### src/rtl/qam_demodulator_pkg.sv
`default_nettype none
// ============================================================================
//  Module      : qam_demodulator_pkg
//  Description : Constants and types shared by the QAM modulator and
//                demodulator paths: default symbol length, accumulator
//                width, sample/product widths, the bit positions of the
//                sine/cosine signs inside a 2-bit symbol, and the
//                demodulator state encoding.
//  Revision    : 1.0 - initial release
// ============================================================================
package qam_demodulator_pkg;

    localparam int SPS_DEF   = 16;   // samples per symbol
    localparam int ACC_W_DEF = 40;   // 32-bit product + log2(256) growth
    localparam int SAMPLE_W  = 16;   // sample / reference width
    localparam int PROD_W    = 32;   // full signed 16x16 product width

    // Bit positions inside sym_out / elojel_sin_cos (1 = negative)
    localparam int SIN_BIT   = 1;
    localparam int COS_BIT   = 0;

    typedef enum logic [0:0] {
        ST_HUNT  = 1'b0,             // waiting for the first sym_sync
        ST_TRACK = 1'b1              // symbol-locked, accumulating
    } dmd_state_e;

endpackage : qam_demodulator_pkg
`default_nettype wire

### src/rtl/qam_demodulator_p2s.sv
`default_nettype none
// ============================================================================
//  Module      : p2s
//  Description : 2-bit parallel-to-serial stage. A load captures din and
//                emits din[SIN_BIT] in the next cycle, then din[COS_BIT] in
//                the cycle after, with bit_valid high for both.
//  Ports       : clk       - system clock, rising edge
//                rst       - synchronous active-low reset
//                load      - one-cycle load strobe
//                din[1:0]  - symbol to serialize
//                bit_out   - serial data
//                bit_valid - qualifier for bit_out
//  Revision    : 1.0 - initial release
// ============================================================================
module p2s
    import qam_demodulator_pkg::*;
(
    input  logic       clk,
    input  logic       rst,
    input  logic       load,
    input  logic [1:0] din,
    output logic       bit_out,
    output logic       bit_valid
);

    logic bit_out_q;
    logic bit_valid_q;
    logic hold_q;      // second bit waiting to be sent
    logic pend_q;      // hold_q still owes one output cycle

    always_ff @(posedge clk) begin
        if (!rst) begin
            bit_out_q   <= 1'b0;
            bit_valid_q <= 1'b0;
            hold_q      <= 1'b0;
            pend_q      <= 1'b0;
        end else if (load) begin
            bit_out_q   <= din[SIN_BIT];
            bit_valid_q <= 1'b1;
            hold_q      <= din[COS_BIT];
            pend_q      <= 1'b1;
        end else if (pend_q) begin
            bit_out_q   <= hold_q;
            bit_valid_q <= 1'b1;
            pend_q      <= 1'b0;
        end else begin
            bit_valid_q <= 1'b0;
        end
    end

    assign bit_out   = bit_out_q;
    assign bit_valid = bit_valid_q;

endmodule : p2s
`default_nettype wire

### src/rtl/qam_demodulator.sv
`default_nettype none
// ============================================================================
//  Module      : qam_demodulator
//  Description : Coherent QAM (4-point) demodulator. Correlates the received
//                samples with local sine/cosine references over SPS samples,
//                decides the sign of each correlation and serializes the
//                resulting 2-bit symbol.
//  Ports       : clk        - system clock, rising edge
//                rst        - synchronous active-low reset
//                en         - sample strobe
//                sample_in  - received signal (signed)
//                sine_in    - local sine reference (signed)
//                cosine_in  - local cosine reference (signed)
//                sym_sync   - marks this cycle as sample index 0
//                sym_out    - decided signs {sin, cos}, 1 = negative
//                sym_valid  - one-cycle pulse when sym_out updates
//                bit_out    - serialized symbol bits, sine bit first
//                bit_valid  - qualifier for bit_out
//                locked     - high once a sym_sync has been accepted
//  Revision    : 1.0 - initial release
// ============================================================================
module qam_demodulator
    import qam_demodulator_pkg::*;
#(
    parameter int SPS   = SPS_DEF,
    parameter int ACC_W = ACC_W_DEF
) (
    input  logic                clk,
    input  logic                rst,
    input  logic                en,
    input  logic [SAMPLE_W-1:0] sample_in,
    input  logic [SAMPLE_W-1:0] sine_in,
    input  logic [SAMPLE_W-1:0] cosine_in,
    input  logic                sym_sync,
    output logic [1:0]          sym_out,
    output logic                sym_valid,
    output logic                bit_out,
    output logic                bit_valid,
    output logic                locked
);

    localparam int                CNT_W    = $clog2(SPS);
    localparam logic [CNT_W-1:0]  LAST_IDX = CNT_W'(SPS - 1);
    localparam logic [CNT_W-1:0]  CNT_ONE  = CNT_W'(1);

    dmd_state_e                state_q;
    logic [CNT_W-1:0]          cnt_q;
    logic signed [ACC_W-1:0]   sin_acc_q;
    logic signed [ACC_W-1:0]   cos_acc_q;
    logic [1:0]                sym_out_q;
    logic                      sym_valid_q;
    logic                      locked_q;

    logic signed [PROD_W-1:0]  sin_prod_d;
    logic signed [PROD_W-1:0]  cos_prod_d;
    logic signed [ACC_W-1:0]   sin_ext_d;
    logic signed [ACC_W-1:0]   cos_ext_d;
    logic signed [ACC_W-1:0]   sin_sum_d;
    logic signed [ACC_W-1:0]   cos_sum_d;

    // Products and running sums including the current sample; the decision
    // uses these so the last sample of the symbol is counted.
    always_comb begin
        sin_prod_d = $signed(sample_in) * $signed(sine_in);
        cos_prod_d = $signed(sample_in) * $signed(cosine_in);
        sin_ext_d  = {{(ACC_W-PROD_W){sin_prod_d[PROD_W-1]}}, sin_prod_d};
        cos_ext_d  = {{(ACC_W-PROD_W){cos_prod_d[PROD_W-1]}}, cos_prod_d};
        sin_sum_d  = sin_acc_q + sin_ext_d;
        cos_sum_d  = cos_acc_q + cos_ext_d;
    end

    always_ff @(posedge clk) begin
        if (!rst) begin
            state_q     <= ST_HUNT;
            cnt_q       <= '0;
            sin_acc_q   <= '0;
            cos_acc_q   <= '0;
            sym_out_q   <= 2'b00;
            sym_valid_q <= 1'b0;
            locked_q    <= 1'b0;
        end else begin
            sym_valid_q <= 1'b0;
            if (sym_sync) begin
                // Sync always restarts the symbol, even on the last index,
                // so a coinciding boundary never produces a decision.
                state_q  <= ST_TRACK;
                locked_q <= 1'b1;
                if (en) begin
                    sin_acc_q <= sin_ext_d;
                    cos_acc_q <= cos_ext_d;
                    cnt_q     <= CNT_ONE;
                end else begin
                    sin_acc_q <= '0;
                    cos_acc_q <= '0;
                    cnt_q     <= '0;
                end
            end else if (state_q == ST_TRACK && en) begin
                if (cnt_q == LAST_IDX) begin
                    // Zero is decided as positive: only the sign bit matters.
                    sym_out_q[SIN_BIT] <= sin_sum_d[ACC_W-1];
                    sym_out_q[COS_BIT] <= cos_sum_d[ACC_W-1];
                    sym_valid_q        <= 1'b1;
                    sin_acc_q          <= '0;
                    cos_acc_q          <= '0;
                    cnt_q              <= '0;
                end else begin
                    sin_acc_q <= sin_sum_d;
                    cos_acc_q <= cos_sum_d;
                    cnt_q     <= cnt_q + CNT_ONE;
                end
            end
        end
    end

    // SPS >= 4 guarantees the two-cycle shift finishes before the next load.
    p2s u_p2s (
        .clk       (clk),
        .rst       (rst),
        .load      (sym_valid_q),
        .din       (sym_out_q),
        .bit_out   (bit_out),
        .bit_valid (bit_valid)
    );

    assign sym_out   = sym_out_q;
    assign sym_valid = sym_valid_q;
    assign locked    = locked_q;

endmodule : qam_demodulator
`default_nettype wire

### config.mk
export PLATFORM = ihp-sg13g2
export DESIGN_NAME = qam_demodulator
export DESIGN_NICKNAME = d
export VERILOG_FILES = /design/src/rtl/qam_demodulator_pkg.sv /design/src/rtl/qam_demodulator_p2s.sv /design/src/rtl/qam_demodulator.sv
export SDC_FILE = /design/constraint.sdc
export NUM_CORES = 2
export LEC_CHECK = 0
export BUFFER_PORTS_ARGS = -buffer_cell sg13g2_buf_2
export CORE_UTILIZATION = 30
export DETAILED_ROUTE_END_ITERATION = 10
export SLEW_MARGIN = 20
export SYNTH_ARGS = -nofsm -noshare
export SYNTH_HDL_FRONTEND = slang
export SYNTH_SLANG_ARGS = --single-unit
### constraint.sdc
create_clock -name clk -period 6.2 [get_ports clk]
set_input_delay 0.93 -clock clk [delete_from_list [all_inputs] [get_ports clk]]
set_output_delay 0.93 -clock clk [all_outputs]
set_load 0.01 [all_outputs]
==> results.md <==
- Final WL: roughly 170 mm
- CTS root buffer: buf_16
- Top cells by area, synth: xnor2_1 19%, nand2_1 10%, o21ai_1 8.5%
- Worst skew pair latency: around 0.24 ns
- Cells after synthesis: just over 6000
- WP data arrival: around 6.8 ns
- Delay of the slowest critical-path stage: 0.24 ns
- Cell count after placement: between 7000 and 8000
- TritonCTS Buffers: 17
- Worst Max-Slew Pin Slew: around 0.74 ns
- Status: complete, but fails checks
- Clock Tree Buf Depth: 2
- Top-area cell type share of the netlist area: 19.3%
- First-pass GRT wire length: between 200 and 300 mm
- Most used DFF post-synth: dfrbpq_1
- Fin worst setup slack: -0.537 ns
- Vias in the first global route: 42547
- Clock period minus worst slack: 6.74 ns
- Achievable Freq: between 0.1 and 0.15 GHz
- Failing checks: fanout limit, setup timing
- Synthesized flop and latch total: 92
- Num Clock Sinks: between 90 and 100
- Hold path cells: 2
- Startpoint types: input pin
- Well Taps: 0
- Top-Level Pins: 58
- Rel. slew slack: a little over two thirds
- Setup CP Type: input pin to register
- Die area: roughly 250000 µm²
- Rows: approximately 120
- Total grt overflow: 0
- DRT iter0 DRCs: around 3000
- RSZ-0062 raised after global routing: yes
- GRT Resource Usage Total: roughly 8.5%
- DRT Pass-1 Iters: 5
- Input/output buffers: 57
- Routed via count: approximately 46000
- Detail Route Antenna Nets: 0
- Seq/Total Area, Yosys: under 10%
- Worst path slowest cell: a221oi_1
- Placer congestion estimate: a little under 0.5
- Max-Cap Viols: 0
- Crit Path Max Fanout: 7
- Slew Viols, Final: 0
- Fraction of layout cells with a size suffix above 1: a little under 8%
- Routed Metal2 length: 86.4 mm
- Metal3 routed WL: approximately 70 mm
- Largest net degree at the start of global routing: 17
- Final Skew: 0.0160 ns
- Nets: 7903
- Post-synth top cells: 927 x nand2_1, 866 x xnor2_1, 614 x o21ai_1
- CTS Hold Bufs: 0
- Routed len/inst: between 20 and 25 µm
- Post-DP HPWL: ~140 mm
- Final setup violation count: 29
- Cell area after synthesis: roughly 65000 µm²
- Library cells used by synthesis: between 40 and 50
- CTS tree: done
- Post-synth top area cell: xnor2_1
- Final Hold Viols: 0
- YS warnings: 1
- Min-delay worst type: register to register
- Area grow syn2layout: 23.9%
- Initial Util: between 30% and 40%
- Clock-pin slew on the worst setup and hold paths: around 0.030 ns
- Synthesized area per cell: between 10 and 15 µm²
- Chip Width: roughly 500 µm
- DR WL Metal4: between 10 and 15 mm
- Endpoint class of the critical path: register
- H-tree levels: 4
- Initial antenna violation count: 1
- Worst R2R Path Depth: 47
- Final non-filler cell total: roughly 7900
- Critical Path RT: 6.31 ns
- Total core area: about 210000 µm²
- Vias/cell: approximately 5.8
- Die height: around 500 µm
- Top-count cell post-synth: nand2_1
- Pins over their fanout limit: 1
- Final worst path period share: 109%
- Fillcell total: roughly 14000
- # DRC: 0
worst max-delay path, delay by kind of cell:
family | cells | cell delay (ns)
AOI/OAI and AO/OA | 23 | 3.01
buffers and inverters | 16 | 1.39
xor gates and xnor gates | 6 | 0.89
and+or+nand+nor | 6 | 0.44
muxes | 1 | 0.18
path summary, 6_finish.rpt:
path	from	slack (ns)	to
worst min register to register	sin_acc_q[1]$_SDFFE_PN0P_	0.31	sin_acc_q[1]$_SDFFE_PN0P_
worst max-delay path	sample_in[2]	-0.54	sin_acc_q[35]$_SDFFE_PN0P_
worst max register to register	sin_acc_q[0]$_SDFFE_PN0P_	0.46	sin_acc_q[35]$_SDFFE_PN0P_
worst min-delay path	sin_acc_q[1]$_SDFFE_PN0P_	0.31	sin_acc_q[1]$_SDFFE_PN0P_
metal layers:
layer | up-vias | global-route usage, % | part of all wire [%]
Metal1 | 23649 | - | -
Metal5 | - | 0.0405 | 0.21
Metal2 | 20017 | 20.9 | 50
Metal3 | 1868 | 13.0 | 41
Metal4 | 17 | 0.900 | 8.3
stage by stage:
step / util, % / worst slack, ns / area, µm² / hold WS [ns] / setup TNS, ns
after floorplan: - / -0.229 / 66100 / 0.282 / -2.34
after global placement: 35.0 / -0.689 / 75100 / 0.296 / -15.58
after detailed placement: 35.0 / -0.879 / 75100 / 0.297 / -20.49
after CTS: 37.0 / -0.232 / 79400 / 0.305 / -2.47
after global routing: 37.6 / -1.01 / 80800 / 0.319 / -24.89
final: 37.6 / -0.537 / 80800 / 0.312 / -10.74
registers in the layout (all words and copies together), names as in the netlist, 2 cells and up:
signal and cells:
sym_out 2, cos_acc_q 40, cnt_q 4, sin_acc_q 40
layout make-up:
cell class	instances	area (µm²)	area share, %
Timing Repair Buffer	2282	19500	24.1
Clock buffer	17	771	0.955
Tie cell	92	668	0.827
Antenna cell	1	5.44	0.00674
Inverter	183	1000	1.24
Multi-Input combinational cell	5183	54300	67.3
Clock inverter	4	21.8	0.0270
Sequential cell	92	4510	5.58
cell usage in the layout (no fill, tap or decap), drive strengths merged:
cell type / synthesis / layout
inv: 183 / 187
nor4: 33 / 33
and2: 211 / 211
nand2: 930 / 930
dfrbpq: 92 / 92
nand3b: 26 / 26
a21o: 162 / 162
or2: 155 / 155
o21ai: 614 / 614
a221oi: 105 / 105
nor2: 495 / 495
tiehi: 1 / 92
buf: 658 / 2299
nor3: 118 / 118
xor2: 265 / 265
or4: 12 / 12
a21oi: 439 / 439
or3: 28 / 28
antennanp: 0 / 1
nand4: 95 / 95
nand2b: 146 / 146
nor2b: 93 / 93
mux2: 70 / 70
and3: 29 / 29
a22oi: 148 / 148
and4: 19 / 19
nand3: 124 / 124
xnor2: 866 / 866
cells by family (layout without fill, tap and decap cells):
family	Yosys count	in the layout	synth area share, %
other	1	93	0.0111
muxes	70	70	1.95
xor gates and xnor gates	1131	1131	25.2
and+or+nand+nor	2514	2514	32.3
DFF	92	92	6.91
AOI/OAI and AO/OA	1468	1468	22.8
buffers and inverters	841	2486	10.8
repair_timing:
action	4_1_cts	5_1_grt
pin swaps	209	242
hold endpoints to repair	0	0
setup endpoints to repair	27	44
resized for setup	167	166
setup buffers	337	122
Power is not shown: default switching activity piles up to over one toggle a cycle in this logic, so the estimate is an artifact.
